This run uses the ASAP7 PDK with modified .lib files. The gates' delay, capacitance and power values were changed, so the results differ from those of the original ASAP7. The other PDK files (.lef, .gds, wire RC) are unchanged.

<file path="src/rtl/mem_array_dp.sv">
// Simple-dual-port memory: one write port with byte enables, one read port with a
// 1- or 2-stage output pipeline, selectable read-during-write policy and an init sweep.
module mem_array_dp #(
  parameter string                 MEM_TYPE   = "BRAM",
  parameter int                    DATA_WIDTH = 32,
  parameter int                    ADDR_WIDTH = 6,
  parameter int                    BYTE_WIDTH = 8,
  parameter int                    RD_LATENCY = 1,
  parameter string                 RDW_MODE   = "READ_FIRST",
  parameter logic [DATA_WIDTH-1:0] INIT_VALUE = '0,
  localparam int                   NB         = DATA_WIDTH / BYTE_WIDTH
) (
  input  logic                  clk,
  input  logic                  rst,
  input  logic                  clr,
  output logic                  ready,
  input  logic                  wr_en,
  input  logic [ADDR_WIDTH-1:0] wr_addr,
  input  logic [NB-1:0]         wr_be,
  input  logic [DATA_WIDTH-1:0] wr_data,
  input  logic                  rd_en,
  input  logic [ADDR_WIDTH-1:0] rd_addr,
  output logic [DATA_WIDTH-1:0] rd_data,
  output logic                  rd_valid
);

  localparam int DEPTH = 2 ** ADDR_WIDTH;

  localparam bit MEM_TYPE_OK = (MEM_TYPE == "REG") || (MEM_TYPE == "LUT") || (MEM_TYPE == "BRAM");
  localparam bit RDW_OK      = (RDW_MODE == "READ_FIRST") || (RDW_MODE == "WRITE_FIRST");
  localparam bit WRITE_FIRST = (RDW_MODE == "WRITE_FIRST");

  if (!MEM_TYPE_OK) begin : g_bad_mem_type
    $fatal(1, "mem_array_dp: MEM_TYPE must be REG, LUT or BRAM");
  end
  if ((DATA_WIDTH % BYTE_WIDTH) != 0) begin : g_bad_byte_width
    $fatal(1, "mem_array_dp: BYTE_WIDTH must divide DATA_WIDTH");
  end
  if ((RD_LATENCY != 1) && (RD_LATENCY != 2)) begin : g_bad_latency
    $fatal(1, "mem_array_dp: RD_LATENCY must be 1 or 2");
  end
  if (!RDW_OK) begin : g_bad_rdw_mode
    $fatal(1, "mem_array_dp: RDW_MODE must be READ_FIRST or WRITE_FIRST");
  end

  typedef enum logic {
    ST_INIT,
    ST_READY
  } state_t;

  state_t                  r_state;
  state_t                  w_state_nxt;
  logic [ADDR_WIDTH-1:0]   r_ptr;
  logic [DATA_WIDTH-1:0]   r_mem [DEPTH];
  logic                    w_wr_fire;
  logic                    w_rd_fire;
  logic [DATA_WIDTH-1:0]   w_rd_word;
  logic [DATA_WIDTH-1:0]   r_pipe_data [RD_LATENCY+1];
  logic [RD_LATENCY:0]     r_pipe_vld;

  // NOTE: sequential state uses non-blocking assignments so every flop samples
  // pre-edge values regardless of block ordering.
  always_ff @(posedge clk or posedge rst) begin
    if (rst) r_state <= ST_INIT;
    else     r_state <= w_state_nxt;
  end

  // NOTE: the next-state value is defaulted first so no path leaves it unassigned
  // and no latch is inferred.
  always_comb begin
    w_state_nxt = r_state;
    case (r_state)
      ST_INIT:  if (!clr && (r_ptr == ADDR_WIDTH'(DEPTH - 1))) w_state_nxt = ST_READY;
      ST_READY: if (clr) w_state_nxt = ST_INIT;
      default:  w_state_nxt = ST_INIT;
    endcase
  end

  // Port strobes are gated off in INIT and in the cycle that requests a clear.
  always_comb begin
    ready     = (r_state == ST_READY);
    w_wr_fire = wr_en && ready && !clr;
    w_rd_fire = rd_en && ready && !clr;
  end

  // The pointer wraps to 0 on the last sweep edge, so READY starts with it cleared.
  always_ff @(posedge clk or posedge rst) begin
    if (rst)                    r_ptr <= '0;
    else if (clr)               r_ptr <= '0;
    else if (r_state == ST_INIT) r_ptr <= r_ptr + 1'b1;
  end

  // NOTE: the storage array has no reset; the init sweep defines its contents,
  // which keeps it mappable onto RAM primitives.
  always_ff @(posedge clk) begin
    if (r_state == ST_INIT) begin
      r_mem[r_ptr] <= INIT_VALUE;
    end else if (w_wr_fire) begin
      for (int i = 0; i < NB; i++) begin
        if (wr_be[i]) r_mem[wr_addr][i*BYTE_WIDTH +: BYTE_WIDTH] <= wr_data[i*BYTE_WIDTH +: BYTE_WIDTH];
      end
    end
  end

  // WRITE_FIRST forwards the enabled write lanes onto a same-address read.
  always_comb begin
    w_rd_word = r_mem[rd_addr];
    if (WRITE_FIRST && w_wr_fire && (wr_addr == rd_addr)) begin
      for (int i = 0; i < NB; i++) begin
        if (wr_be[i]) w_rd_word[i*BYTE_WIDTH +: BYTE_WIDTH] = wr_data[i*BYTE_WIDTH +: BYTE_WIDTH];
      end
    end
  end

  // Stage 0 captures the sampled word; stages only load behind a valid, so the
  // last stage holds rd_data steady while rd_valid is low.
  always_ff @(posedge clk or posedge rst) begin
    if (rst) begin
      r_pipe_vld <= '0;
      for (int i = 0; i <= RD_LATENCY; i++) r_pipe_data[i] <= '0;
    end else begin
      if (clr) r_pipe_vld <= '0;
      else     r_pipe_vld <= {r_pipe_vld[RD_LATENCY-1:0], w_rd_fire};
      if (w_rd_fire) r_pipe_data[0] <= w_rd_word;
      for (int i = 1; i <= RD_LATENCY; i++) begin
        if (r_pipe_vld[i-1] && !clr) r_pipe_data[i] <= r_pipe_data[i-1];
      end
    end
  end

  assign rd_data  = r_pipe_data[RD_LATENCY];
  assign rd_valid = r_pipe_vld[RD_LATENCY];

endmodule

</file>
<file path="config.mk">
export PLATFORM = asap7
export DESIGN_NAME = mem_array_dp
export DESIGN_NICKNAME = d
export VERILOG_FILES = /design/src/rtl/mem_array_dp.sv
export SDC_FILE = /design/constraint.sdc
export NUM_CORES = 2
export LEC_CHECK = 0
export BUFFER_PORTS_ARGS = -buffer_cell BUFx4_ASAP7_75t_R
export CAP_MARGIN = 40
export CORE_UTILIZATION = 63
export CORNER = TC
export CTS_CLUSTER_SIZE = 40
export DETAILED_ROUTE_END_ITERATION = 8
export HOLD_SLACK_MARGIN = 6.0
export PLACE_DENSITY = 0.84
export SLEW_MARGIN = 20
export SYNTH_ARGS = -nofsm -noshare
export SYNTH_HDL_FRONTEND = slang
export SYNTH_SLANG_ARGS = --single-unit
export TC_NLDM_LIB_FILES = /design/modified/asap7sc7p5t_AO_RVT_TT_nldm_211120.lib /design/modified/asap7sc7p5t_INVBUF_RVT_TT_nldm_220122.lib /design/modified/asap7sc7p5t_OA_RVT_TT_nldm_211120.lib /design/modified/asap7sc7p5t_SIMPLE_RVT_TT_nldm_211120.lib /design/modified/asap7sc7p5t_SEQ_RVT_TT_nldm_220123.lib
</file>
<file path="constraint.sdc">
# times in ps, capacitances in fF
create_clock -name clk -period 375 [get_ports clk]
set_clock_uncertainty 15 [all_clocks]
set_input_delay 56.25 -clock clk [delete_from_list [all_inputs] [get_ports clk]]
set_output_delay 56.25 -clock clk [all_outputs]
set_load 2 [all_outputs]
</file>
<file path="asap7_excerpts/config.mk">
# From asap7/config.mk (excerpt)
# A value set with ?= is a default, which the design's own settings replace.
export DONT_USE_CELLS          = *x1p*_ASAP7* *xp*_ASAP7*
export DONT_USE_CELLS          += SDF* ICG*
export MIN_ROUTING_LAYER       ?= M2
export MIN_CLK_ROUTING_LAYER   ?= M4
export MAX_ROUTING_LAYER       ?= M7
</file>
<file path="asap7_excerpts/tech.lef">
# From asap7/lef/asap7_tech_1x_201209.lef (excerpt)
LAYER M2
  TYPE ROUTING ;
  DIRECTION HORIZONTAL ;
  WIDTH 0.018 ;
  PITCH 0.045 0.036 ;
END M2
LAYER M3
  TYPE ROUTING ;
  DIRECTION VERTICAL ;
  PITCH 0.036 ;
  WIDTH 0.018 ;
END M3
LAYER M4
  TYPE ROUTING ;
  DIRECTION HORIZONTAL ;
  PITCH 0.048 ;
  WIDTH 0.024 ;
END M4
LAYER M5
  TYPE ROUTING ;
  DIRECTION VERTICAL ;
  PITCH 0.048 ;
  WIDTH 0.024 ;
END M5
LAYER M6
  TYPE ROUTING ;
  DIRECTION HORIZONTAL ;
  PITCH 0.064 ;
  WIDTH 0.032 ;
END M6
LAYER M7
  TYPE ROUTING ;
  DIRECTION VERTICAL ;
  PITCH 0.064 ;
  WIDTH 0.032 ;
  TYPE ROUTING ;
  DIRECTION VERTICAL ;
END M7
# From asap7/lef/asap7sc7p5t_28_R_1x_220121a.lef (excerpt)
SITE asap7sc7p5t
  CLASS CORE ;
  SIZE 0.054 BY 0.270 ;
END asap7sc7p5t
</file>
<file path="asap7_excerpts/setRC.tcl">
# From asap7/setRC.tcl (excerpt)
# Resistance in kohm and capacitance in fF, per um of wire. Final timing uses extracted values instead.
set_layer_rc -layer M2 -resistance 4.62311E-02 -capacitance 1.84542E-01
set_layer_rc -layer M3 -resistance 3.63251E-02 -capacitance 1.53955E-01
set_layer_rc -layer M4 -resistance 2.03083E-02 -capacitance 1.89434E-01
set_layer_rc -layer M5 -resistance 1.93005E-02 -capacitance 1.71593E-01
set_layer_rc -layer M6 -resistance 1.18619E-02 -capacitance 1.76146E-01
set_layer_rc -layer M7 -resistance 1.25311E-02 -capacitance 1.47030E-01
set_wire_rc -signal -resistance 3.23151E-02 -capacitance 1.73323E-01
set_wire_rc -clock -resistance 5.13971E-02 -capacitance 1.44549E-01
</file>
<file path="asap7_excerpts/modified/cells.lib">
/* modified .lib: these are not the original PDK's values */
/* Excerpt of the modified library that the flow read. Cells: for some kinds of gate, the type with
   the most instances after synthesis. It also covers part of the worst setup path after layout.
   Some of that path's arcs have their delay table, with only the index points near the path's slews
   and loads. The other tables are samples, cut to their first index points. Units and nominal
   conditions, the same in each file, are given once. Other cells, attributes and tables are
   omitted. */
/* /design/modified/asap7sc7p5t_AO_RVT_TT_nldm_211120.lib (modified) */
library (asap7sc7p5t_AO_RVT_TT_nldm_211120) {
  delay_model : table_lookup;
  capacitive_load_unit (1,ff);
  leakage_power_unit : "1pW";
  time_unit : "1ps";
  voltage_unit : "1V";
  nom_voltage : 0.7;
  lu_table_template (delay_template_7x7_x1) {
    variable_1 : input_net_transition;
    variable_2 : total_output_net_capacitance;
  }
  power_lut_template (power_template_7x7_x1) {
    variable_1 : input_transition_time;
    variable_2 : total_output_net_capacitance;
  }
  cell (AO21x1_ASAP7_75t_R) {
    area : 0.08748;
    leakage_power () {
      value : 110.413;
    }
    pin (Y) {
      direction : output;
      function : "(A1 * A2) + (B)";
      timing () {
        related_pin : "A2";
        timing_sense : positive_unate;
        timing_type : combinational;
        cell_fall (delay_template_7x7_x1) {
          index_1 ("20, 40, 80");
          index_2 ("5.76, 11.52");
          values ( \
            "37.9383, 55.2434", \
            "42.7929, 60.0221", \
            "49.4466, 66.8892" \
          );
        }
      }
      internal_power () {
        related_pin : "B";
        when : "(!A1 * !A2)";
        rise_power (power_template_7x7_x1) {
          index_1 ("5, 10, 20");
          index_2 ("0.72, 1.44, 2.88");
          values ( \
            "0.101072, 0.105126, 0.108445", \
            "0.096912, 0.100737, 0.104178", \
            "0.092836, 0.0960597, 0.100402" \
          );
        }
      }
    }
    pin (A1) {
      direction : input;
      capacitance : 0.517103;
      rise_capacitance : 0.517103;
      fall_capacitance : 0.509155;
    }
    pin (A2) {
      direction : input;
      capacitance : 0.530119;
      rise_capacitance : 0.530119;
      fall_capacitance : 0.529737;
    }
    pin (B) {
      direction : input;
      capacitance : 0.530785;
      rise_capacitance : 0.524994;
      fall_capacitance : 0.530785;
    }
  }
}
/* /design/modified/asap7sc7p5t_INVBUF_RVT_TT_nldm_220122.lib (modified) */
library (asap7sc7p5t_INVBUF_RVT_TT_nldm_211120) {
  lu_table_template (delay_template_7x7_x1) {
    variable_1 : input_net_transition;
    variable_2 : total_output_net_capacitance;
  }
  cell (BUFx10_ASAP7_75t_R) {
    area : 0.20412;
    pin (Y) {
      direction : output;
      function : "A";
      timing () {
        related_pin : "A";
        timing_sense : positive_unate;
        timing_type : combinational;
        cell_fall (delay_template_7x7_x1) {
          index_1 ("10, 20, 40");
          index_2 ("23.04, 46.08");
          values ( \
            "18.1901, 23.1082", \
            "20.3128, 25.2355", \
            "24.3851, 29.2863" \
          );
        }
      }
    }
    pin (A) {
      direction : input;
      capacitance : 1.35177;
      rise_capacitance : 1.35177;
      fall_capacitance : 1.35154;
    }
  }
  cell (BUFx2_ASAP7_75t_R) {
    area : 0.0729;
    leakage_power () {
      value : 68.213;
    }
    pin (Y) {
      direction : output;
      function : "A";
    }
    pin (A) {
      direction : input;
      capacitance : 0.598392;
      rise_capacitance : 0.598392;
      fall_capacitance : 0.598338;
    }
  }
  cell (INVx1_ASAP7_75t_R) {
    area : 0.04374;
    leakage_power () {
      value : 31.7185;
    }
    pin (Y) {
      direction : output;
      function : "!A";
      timing () {
        related_pin : "A";
        timing_sense : negative_unate;
        timing_type : combinational;
        cell_rise (delay_template_7x7_x1) {
          index_1 ("5, 10, 20");
          index_2 ("0.72, 1.44, 2.88");
          values ( \
            "7.25251, 10.3333, 16.3543", \
            "9.13433, 12.1967, 18.1785", \
            "12.1729, 16.032, 22.2228" \
          );
        }
      }
    }
    pin (A) {
      direction : input;
      capacitance : 0.824504;
      rise_capacitance : 0.824504;
      fall_capacitance : 0.824131;
    }
  }
}
/* /design/modified/asap7sc7p5t_OA_RVT_TT_nldm_211120.lib (modified) */
library (asap7sc7p5t_OA_RVT_TT_nldm_211120) {
  lu_table_template (delay_template_7x7_x1) {
    variable_1 : input_net_transition;
    variable_2 : total_output_net_capacitance;
  }
  cell (OA211x2_ASAP7_75t_R) {
    area : 0.11664;
    leakage_power () {
      value : 136.264;
    }
    pin (Y) {
      direction : output;
      function : "(A1 * B * C) + (A2 * B * C)";
    }
    pin (A1) {
      direction : input;
      capacitance : 0.517378;
      rise_capacitance : 0.51211;
      fall_capacitance : 0.517378;
    }
    pin (A2) {
      direction : input;
      capacitance : 0.547922;
      rise_capacitance : 0.54765;
      fall_capacitance : 0.547922;
    }
    pin (B) {
      direction : input;
      capacitance : 0.417441;
      rise_capacitance : 0.417441;
      fall_capacitance : 0.410802;
    }
    pin (C) {
      direction : input;
      capacitance : 0.428721;
      rise_capacitance : 0.428721;
      fall_capacitance : 0.419607;
    }
  }
  cell (OA21x2_ASAP7_75t_R) {
    area : 0.10206;
    pin (Y) {
      direction : output;
      function : "(A1 * B) + (A2 * B)";
      timing () {
        related_pin : "A2";
        timing_sense : positive_unate;
        timing_type : combinational;
        cell_rise (delay_template_7x7_x1) {
          index_1 ("80, 160");
          index_2 ("1.44, 2.88");
          values ( \
            "28.5166, 31.3946", \
            "35.7187, 38.7568" \
          );
        }
      }
    }
    pin (A1) {
      direction : input;
      capacitance : 0.587965;
      rise_capacitance : 0.579974;
      fall_capacitance : 0.587965;
    }
    pin (A2) {
      direction : input;
      capacitance : 0.619984;
      rise_capacitance : 0.618959;
      fall_capacitance : 0.619984;
    }
    pin (B) {
      direction : input;
      capacitance : 0.607013;
      rise_capacitance : 0.607013;
      fall_capacitance : 0.599018;
    }
  }
}
/* /design/modified/asap7sc7p5t_SIMPLE_RVT_TT_nldm_211120.lib (modified) */
library (asap7sc7p5t_SIMPLE_RVT_TT_nldm_211120) {
  lu_table_template (delay_template_7x7_x1) {
    variable_1 : input_net_transition;
    variable_2 : total_output_net_capacitance;
  }
  power_lut_template (power_template_7x7_x1) {
    variable_1 : input_transition_time;
    variable_2 : total_output_net_capacitance;
  }
  cell (AND2x2_ASAP7_75t_R) {
    area : 0.08748;
    pin (Y) {
      direction : output;
      function : "(A * B)";
      timing () {
        related_pin : "B";
        timing_sense : positive_unate;
        timing_type : combinational;
        cell_fall (delay_template_7x7_x1) {
          index_1 ("40, 80");
          index_2 ("1.44, 2.88, 5.76");
          values ( \
            "17.2663, 19.0575, 22.0217", \
            "22.3617, 24.27, 27.4053" \
          );
        }
      }
    }
    pin (A) {
      direction : input;
      capacitance : 0.449493;
      rise_capacitance : 0.449493;
      fall_capacitance : 0.437196;
    }
    pin (B) {
      direction : input;
      capacitance : 0.489479;
      rise_capacitance : 0.489203;
      fall_capacitance : 0.489479;
    }
  }
  cell (AND3x1_ASAP7_75t_R) {
    area : 0.08748;
    leakage_power () {
      value : 54.4104;
    }
    pin (Y) {
      direction : output;
      function : "(A * B * C)";
    }
    pin (A) {
      direction : input;
      capacitance : 0.548472;
      rise_capacitance : 0.547865;
      fall_capacitance : 0.548472;
    }
    pin (B) {
      direction : input;
      capacitance : 0.514304;
      rise_capacitance : 0.514304;
      fall_capacitance : 0.503224;
    }
    pin (C) {
      direction : input;
      capacitance : 0.51363;
      rise_capacitance : 0.51363;
      fall_capacitance : 0.501528;
    }
  }
  cell (NAND2x1_ASAP7_75t_R) {
    area : 0.08748;
    leakage_power () {
      value : 67.5143;
    }
    pin (Y) {
      direction : output;
      function : "(!A) + (!B)";
      internal_power () {
        related_pin : "B";
        rise_power (power_template_7x7_x1) {
          index_1 ("5, 10");
          index_2 ("0.72, 1.44, 2.88");
          values ( \
            "0.197773, 0.20564, 0.212012", \
            "0.189992, 0.196156, 0.203286" \
          );
        }
      }
    }
    pin (A) {
      direction : input;
      capacitance : 0.910968;
      rise_capacitance : 0.910968;
      fall_capacitance : 0.877653;
    }
    pin (B) {
      direction : input;
      capacitance : 0.911105;
      rise_capacitance : 0.909736;
      fall_capacitance : 0.911105;
    }
  }
  cell (NAND3x2_ASAP7_75t_R) {
    area : 0.2916;
    pin (Y) {
      direction : output;
      function : "(!A) + (!B) + (!C)";
      timing () {
        related_pin : "B";
        timing_sense : negative_unate;
        timing_type : combinational;
        cell_fall (delay_template_7x7_x1) {
          index_1 ("20, 40, 80, 160");
          index_2 ("5.76, 11.52, 23.04");
          values ( \
            "17.0832, 24.4793, 39.2026", \
            "20.6531, 28.8799, 43.7342", \
            "25.8486, 35.7366, 52.2384", \
            "31.8896, 45.2589, 65.7049" \
          );
        }
      }
    }
    pin (A) {
      direction : input;
      capacitance : 2.43233;
      rise_capacitance : 2.42479;
      fall_capacitance : 2.43233;
    }
    pin (B) {
      direction : input;
      capacitance : 2.37762;
      rise_capacitance : 2.37762;
      fall_capacitance : 2.28396;
    }
    pin (C) {
      direction : input;
      capacitance : 2.1939;
      rise_capacitance : 2.1939;
      fall_capacitance : 2.0863;
    }
  }
  cell (NOR2x1_ASAP7_75t_R) {
    area : 0.08748;
    leakage_power () {
      value : 68.1121;
    }
    pin (Y) {
      direction : output;
      function : "(!A * !B)";
      timing () {
        related_pin : "A";
        timing_sense : negative_unate;
        timing_type : combinational;
        cell_rise (delay_template_7x7_x1) {
          index_1 ("10, 20");
          index_2 ("5.76, 11.52, 23.04");
          values ( \
            "21.6023, 37.2896, 68.6297", \
            "23.5816, 39.2996, 70.651" \
          );
        }
      }
    }
    pin (A) {
      direction : input;
      capacitance : 1.13154;
      rise_capacitance : 1.08903;
      fall_capacitance : 1.13154;
    }
    pin (B) {
      direction : input;
      capacitance : 1.14941;
      rise_capacitance : 1.14941;
      fall_capacitance : 1.14662;
    }
  }
  cell (OR3x1_ASAP7_75t_R) {
    area : 0.08748;
    leakage_power () {
      value : 82.9807;
    }
    pin (Y) {
      direction : output;
      function : "(A) + (B) + (C)";
      timing () {
        related_pin : "A";
        timing_sense : positive_unate;
        timing_type : combinational;
        cell_rise (delay_template_7x7_x1) {
          index_1 ("5, 10, 20");
          index_2 ("0.72, 1.44, 2.88");
          values ( \
            "13.8369, 17.0196, 23.0679", \
            "15.5796, 18.7563, 24.8142", \
            "18.5696, 21.754, 27.8185" \
          );
        }
      }
    }
    pin (A) {
      direction : input;
      capacitance : 0.550103;
      rise_capacitance : 0.550103;
      fall_capacitance : 0.548153;
    }
    pin (B) {
      direction : input;
      capacitance : 0.514348;
      rise_capacitance : 0.503821;
      fall_capacitance : 0.514348;
    }
    pin (C) {
      direction : input;
      capacitance : 0.514614;
      rise_capacitance : 0.503105;
      fall_capacitance : 0.514614;
    }
  }
  cell (TIEHIx1_ASAP7_75t_R) {
    area : 0.04374;
    leakage_power () {
      value : 0.447185;
    }
    pin (H) {
      direction : output;
      function : "1";
    }
  }
  cell (XNOR2x2_ASAP7_75t_R) {
    area : 0.16038;
    leakage_power () {
      value : 120.634;
    }
    pin (Y) {
      direction : output;
      function : "(A * B) + (!A * !B)";
      timing () {
        related_pin : "A";
        timing_sense : positive_unate;
        timing_type : combinational;
        when : "B";
        cell_rise (delay_template_7x7_x1) {
          index_1 ("5, 10");
          index_2 ("1.44, 2.88, 5.76");
          values ( \
            "14.9705, 17.4971, 21.8358", \
            "15.7599, 18.286, 22.6257" \
          );
        }
      }
    }
    pin (A) {
      direction : input;
      capacitance : 1.18664;
      rise_capacitance : 1.18144;
      fall_capacitance : 1.18664;
    }
    pin (B) {
      direction : input;
      capacitance : 1.14722;
      rise_capacitance : 1.14722;
      fall_capacitance : 1.01964;
    }
  }
}
/* /design/modified/asap7sc7p5t_SEQ_RVT_TT_nldm_220123.lib (modified) */
library (asap7sc7p5t_SEQ_RVT_TT_nldm_220123) {
  lu_table_template (delay_template_7x7) {
    variable_1 : input_net_transition;
    variable_2 : total_output_net_capacitance;
  }
  power_lut_template (passive_power_template_7x1) {
    variable_1 : input_transition_time;
  }
  cell (DFFASRHQNx1_ASAP7_75t_R) {
    area : 0.37908;
    pin (QN) {
      direction : output;
      function : "IQN";
      timing () {
        related_pin : "CLK";
        timing_sense : non_unate;
        timing_type : rising_edge;
        cell_fall (delay_template_7x7) {
          index_1 ("10, 20");
          index_2 ("0.72, 1.44");
          values ( \
            "42.682, 47.2877", \
            "45.3343, 49.9414" \
          );
        }
      }
    }
    pin (CLK) {
      direction : input;
      capacitance : 0.486044;
      rise_capacitance : 0.486044;
      fall_capacitance : 0.484151;
    }
    pin (D) {
      direction : input;
      capacitance : 0.589763;
      rise_capacitance : 0.589763;
      fall_capacitance : 0.586693;
    }
    pin (RESETN) {
      direction : input;
      capacitance : 0.776779;
      rise_capacitance : 0.776779;
      fall_capacitance : 0.77419;
    }
    pin (SETN) {
      direction : input;
      capacitance : 1.13342;
      rise_capacitance : 1.1311;
      fall_capacitance : 1.13342;
    }
    ff (IQN,IQNN) {
      clear : "!SETN";
      clocked_on : "CLK";
      next_state : "!D";
      preset : "!RESETN";
    }
  }
  cell (DFFHQNx1_ASAP7_75t_R) {
    area : 0.2916;
    leakage_power () {
      value : 188.384;
    }
    pin (QN) {
      direction : output;
      function : "IQN";
    }
    pin (CLK) {
      direction : input;
      capacitance : 0.498473;
      rise_capacitance : 0.49819;
      fall_capacitance : 0.498473;
      internal_power () {
        when : "(!D * !QN)";
        fall_power (passive_power_template_7x1) {
          index_1 ("5, 10, 20");
          values ( \
            "0.447593, 0.444916, 0.440315" \
          );
        }
      }
    }
    pin (D) {
      direction : input;
      capacitance : 0.586763;
      rise_capacitance : 0.586763;
      fall_capacitance : 0.583491;
    }
    ff (IQN,IQNN) {
      clocked_on : "CLK";
      next_state : "!D";
    }
  }
}
</file>
The following results are with the modified .lib, not the original.
# == Use of the excerpt's cells after synthesis ==
# synth_cell_usage
cell,n,total_area_um2
DFFHQNx1,2048,597.197
AO21x1,1666,145.742
NAND2x1,1489,130.258
INVx1,957,41.859
OA211x2,947,110.458
NOR2x1,947,82.844
BUFx2,801,58.393
OA21x2,708,72.258
AND3x1,701,61.323
OR3x1,215,18.808
AND2x2,143,12.510
DFFASRHQNx1,73,27.673
XNOR2x2,2,0.321
NAND3x2,1,0.292
TIEHIx1,1,0.044
types not in the excerpt (33),881,108.082
total,11580,1468.060

# == Worst setup path after layout, arc by arc ==
# With extracted wires. A load is pins plus wire; the timer also models wire resistance, so a delay can differ from the table's value at that load.
# layout_path_start
kind,reg2reg
launch_clock_arrival_ps,65.1
# layout_arcs
cell,arc,edge_in_out,wire_delay_in_ps,in_slew_ps,output_load_fF,cell_delay_ps,t_out_ps
DFFASRHQNx1,CLK -> QN,rise -> fall,0.0,11.1,0.80,43.5,108.7
BUFx3,A -> Y,fall -> fall,0.1,17.0,9.07,17.2,125.9
NOR2x1,A -> Y,fall -> rise,0.7,15.7,11.19,37.1,163.7
NAND3x2,B -> Y,rise -> fall,0.4,73.3,8.77,29.5,193.6
AO21x1,A2 -> Y,fall -> fall,1.1,39.7,7.02,45.9,240.6
AND2x2,B -> Y,fall -> fall,1.5,50.3,4.48,21.6,263.7
BUFx10,A -> Y,fall -> fall,1.0,13.0,42.58,16.3,281.0
NAND2x2,A -> Y,fall -> rise,31.1,98.7,14.39,61.4,373.5
OA21x2,A2 -> Y,rise -> rise,5.2,83.5,0.73,27.4,406.0
# layout_capture
t_arrival_ps,406.1
t_required_ps,408.1
slack_ps,2.0

The following results are with the modified .lib, not the original.
==> impl_summary.log <==
INFO  metric outcome = complete, no violations
INFO  metric fin_crit = 373.0 ps
INFO  metric area_added_between_synthesis_and_finish = 2.576%
INFO  metric placement.cell_area = 1450 um^2
INFO  metric antenna_cells = 0
INFO  metric resized_cells_post_cts = 0
INFO  metric rr_worst_depth = 8
INFO  metric final.fill_count = 10.74k
INFO  metric post_synth_fa_ha_maj_area_fraction = 0%
INFO  metric wl_per_cell = 2.997 um
INFO  metric globalRouteTotalUtil = 15.95%
INFO  metric drt-pass1-iter-count = 5
INFO  metric floorplan.die.width = 50.27 um
INFO  metric core.rowCount = 178
INFO  metric core_area = 2318 um^2
INFO  metric grt_setup_unrepaired = no
INFO  metric fin_ws = 2.041 ps
INFO  metric clk_path_buf_depth = 3
INFO  metric count_of_endpoints_failing_setup_in_the_final_report = 0
INFO  metric drcViolationCount = 0
INFO  metric post_cts_clock_slew_at_the_launch_and_capture_registers_of_the_worst_setup_and_hold_paths = 11 ps
INFO  metric maxCapViolCount = 0
INFO  metric initial_utilization = 63.35%
INFO  metric finish.net_count = 11.24k
INFO  metric synthXorXnorAreaFrac = 0.03277%
INFO  metric path_delay_family = simple AND/OR/NAND/NOR gates
INFO  metric slowest_cell_on_the_critical_path = NAND2x2_ASAP7_75t_R
INFO  metric clock_tree.root_cell = BUFx16f_ASAP7_75t_R
INFO  metric min-delay-path-class = input port to register
INFO  metric syn_avg_cell_area = 0.1268 um^2
INFO  metric synth-compound-area-share = 24.13%
INFO  metric synth-seq-cells = 2,121
INFO  metric largest_net_degree_at_the_start_of_global_routing = 99
INFO  metric power.ir.vdd_worst = 0.006348 V
INFO  metric post-dp-hpwl = 22.98 mm
INFO  metric worstPathArrival = 406 ps
INFO  metric max_slew.worst_pin.slew = 189.1 ps
INFO  metric share_of_final_layout_standard_cells_stronger_than_drive_strength_1 = 24.98%
INFO  metric initialDrtViolationCount = 2,920
INFO  metric die-height = 50.27 um
INFO  metric grt_pass1_vias = 89.97k
INFO  metric h-tree-depth = 3
INFO  metric fin_area = 1506 um^2
INFO  metric numClockSinks = 2,121
INFO  metric max_slew_headroom = 40.92%
INFO  metric seq_total_area_yosys = 42.56%
INFO  metric netlist_area_before_placement = 1468 um^2
INFO  metric routed_wl = 35.12 mm
INFO  metric global_route_congestion_overflow_total = 0
INFO  metric detail-route-antenna-nets = 0
INFO  metric gpl.final_weighted_congestion = 0.6154
INFO  metric critical_path.endpoint_type = register
INFO  metric critical_path.startpoint_type = register
INFO  metric hold_viol_final = 0
INFO  metric synth_comb_area_leader = simple AND/OR/NAND/NOR gates
INFO  metric worstSkewPairLatency = 78 ps
INFO  metric timing.critical_path.fanout_max = 42
INFO  metric dominantRegCellSynth = DFFHQNx1_ASAP7_75t_R
INFO  metric synth_simple_gate_area_share = 24.65%
INFO  metric die-area = 2527 um^2
INFO  metric io_pins = 87
INFO  metric required = 408 ps
INFO  metric final.setup.tns = 0 ps
INFO  metric max_stage_delay = 61 ps
INFO  metric max_freq = 2681 MHz
INFO  metric grt_pass1_wl = 51.56 mm
INFO  metric count_of_cell_instances_traversed_by_the_critical_path = 8
INFO  metric post_synth_inst_count = 11.58k
INFO  metric power.density_cell_area = 7855 nW/um^2
INFO  metric timing_worst_setup_path_type = register to register
INFO  metric cts_tree = built
INFO  metric post-route-period-util = 99.46%
INFO  metric synth.yosys.warnings = 1
INFO  metric cp.buffers_inverters = 2
INFO  metric ys_types = 48
INFO  metric vias_per_cell = 8.806
INFO  metric static-leakage-power = 1.134 uW
INFO  metric timing.final.max_slew_violations = 0
INFO  metric worstHoldPathCells = 3
INFO  metric crit_path_cell_trace = BUFx3, NOR2x1, NAND3x2, AO21x1, AND2x2, BUFx10, NAND2x2, OA21x2
INFO  metric dpl_worst_slack = -14.29 ps
INFO  metric async_reset_ff_share = 3.442%
INFO  metric numPortBuffers = 86
INFO  metric cts_buffers = 101
INFO  metric postCtsSetupRepairBufs = 0
INFO  metric vias = 103.2k
cell usage after synthesis (2+ instances only):
cell	number	area share, %
BUFx3_ASAP7_75t_R	154	0.92
AND4x1_ASAP7_75t_R	4	0.028
AO33x2_ASAP7_75t_R	3	0.030
OA33x2_ASAP7_75t_R	13	0.13
INVx1_ASAP7_75t_R	957	2.9
AND3x1_ASAP7_75t_R	701	4.2
AND2x2_ASAP7_75t_R	143	0.85
OAI22x1_ASAP7_75t_R	11	0.11
OR3x1_ASAP7_75t_R	215	1.3
AO21x1_ASAP7_75t_R	1666	9.9
NAND2x2_ASAP7_75t_R	116	1.2
OR5x1_ASAP7_75t_R	21	0.17
OA22x2_ASAP7_75t_R	5	0.050
OAI21x1_ASAP7_75t_R	47	0.37
AND2x4_ASAP7_75t_R	93	0.92
AO31x2_ASAP7_75t_R	2	0.032
OA21x2_ASAP7_75t_R	708	4.9
INVx2_ASAP7_75t_R	2	0.0079
XNOR2x2_ASAP7_75t_R	2	0.022
DFFASRHQNx1_ASAP7_75t_R	73	1.9
NAND3x1_ASAP7_75t_R	19	0.21
AOI211x1_ASAP7_75t_R	23	0.27
AOI221x1_ASAP7_75t_R	3	0.042
DFFHQNx1_ASAP7_75t_R	2048	41
NOR2x1_ASAP7_75t_R	947	5.6
AOI21x1_ASAP7_75t_R	32	0.25
AND5x1_ASAP7_75t_R	9	0.072
BUFx6f_ASAP7_75t_R	50	0.50
AND3x4_ASAP7_75t_R	5	0.070
NAND2x1_ASAP7_75t_R	1489	8.9
OR4x1_ASAP7_75t_R	85	0.59
AO21x2_ASAP7_75t_R	10	0.070
BUFx2_ASAP7_75t_R	801	4.0
OA211x2_ASAP7_75t_R	947	7.5
AO221x1_ASAP7_75t_R	33	0.33
OR2x2_ASAP7_75t_R	98	0.58
BUFx12f_ASAP7_75t_R	10	0.18
BUFx4f_ASAP7_75t_R	23	0.18
AO32x1_ASAP7_75t_R	3	0.024
cell families after synthesis:
family | Yosys count
flops | 2121
simple gates | 3947
other cells | 1
compound gates | 3509
buf+inv | 1999
xor+xnor | 3
layer usage:
layer	GRT usage, %	up-vias	routed length [um]
M2	36.67	55819	10990
M7	0	-	0
M1	-	37803	-
M5	2.823	24	978
M6	0	0	27
M4	4.757	757	5702
M3	33.47	8783	17420
cell type report:
| cell class | count | area, um^2 | area share, % |
|---|---|---|---|
| clock inverters | 46 | 4.214 | 0.2798 |
| multi-input cells | 7459 | 716.5 | 47.58 |
| well taps | 446 | 13.01 | 0.8636 |
| tie cells | 73 | 3.193 | 0.2120 |
| clock buffers | 143 | 50.51 | 3.354 |
| inverters | 960 | 42.28 | 2.808 |
| flip-flops and latches | 2121 | 624.9 | 41.50 |
| repair buffers | 470 | 51.28 | 3.405 |
report_power, final:
group,leakage (uW),switching (uW),internal (uW),total (uW)
sequential,0.372,174,5510,5690
clock,0.0429,2490,2320,4810
combinational,0.719,724,607,1330
worst reg2reg max path: stages, from the launching register on:
cell and delay, ps:
DFFASRHQNx1_ASAP7_75t_R 44, BUFx3_ASAP7_75t_R 17, NOR2x1_ASAP7_75t_R 38, NAND3x2_ASAP7_75t_R 30, AO21x1_ASAP7_75t_R 47, AND2x2_ASAP7_75t_R 23
BUFx10_ASAP7_75t_R 17, NAND2x2_ASAP7_75t_R 93, OA21x2_ASAP7_75t_R 33
sequential cells by signal, indices dropped and copies added, names as in the netlist:
name,flops
r_pipe_data,32
rd_data,32
r_mem,2048
ready,1
r_ptr,6
r_pipe_vld,2
cells in the final DEF, fill, tap and decap left out, drive strengths merged:
| master | n |
|---|---|
| AND2 | 236 |
| AND3 | 706 |
| AND4 | 4 |
| AND5 | 9 |
| AO21 | 1676 |
| AO221 | 33 |
| AO222 | 1 |
| AO31 | 2 |
| AO32 | 3 |
| AO33 | 3 |
| AOI21 | 32 |
| AOI211 | 23 |
| AOI221 | 3 |
| BUF | 613 |
| CKINVDC | 3 |
| DFFASRHQN | 73 |
| DFFHQN | 2048 |
| INV | 1003 |
| NAND2 | 1605 |
| NAND3 | 20 |
| NOR2 | 947 |
| OA21 | 708 |
| OA211 | 947 |
| OA22 | 5 |
| OA222 | 1 |
| OA31 | 1 |
| OA33 | 13 |
| OAI21 | 47 |
| OAI22 | 11 |
| OR2 | 98 |
| OR3 | 215 |
| OR4 | 86 |
| OR5 | 21 |
| TIEHI | 73 |
| XNOR2 | 2 |
| XOR2 | 1 |
per-stage QoR:
stage	std cells	util [%]	power (uW)	hold slack, ps
floorplan	11652	-	6909	25.12
global placement	11514	62.57	7102	26.11
detailed placement	11514	62.57	7118	27.08
CTS	11718	64.98	11800	6.755
global route	11718	64.98	12020	12.28
finish	11718	64.98	11830	16.34
final timing paths:
path                            slack, ps               to          from
worst max-delay path                    2    r_mem[41][10]         ready
worst min-delay path                   16    r_mem[57][17]   wr_data[17]
worst max register to register          2    r_mem[41][10]         ready
worst min register to register         27     r_mem[3][18]  r_mem[3][18]
max in group asynchronous             231  r_pipe_data[50]           rst
min in group asynchronous              28      rd_data[17]           rst
what timing repair did:
| item | 4_1_cts | 5_1_grt |
|---|---|---|
| hold buffers | 15 | 0 |
| hold endpoints to repair | 47 | 0 |
| endpoints found under the setup margin | 0 | 0 |
Note: power is estimated with default switching activity, not from simulation.
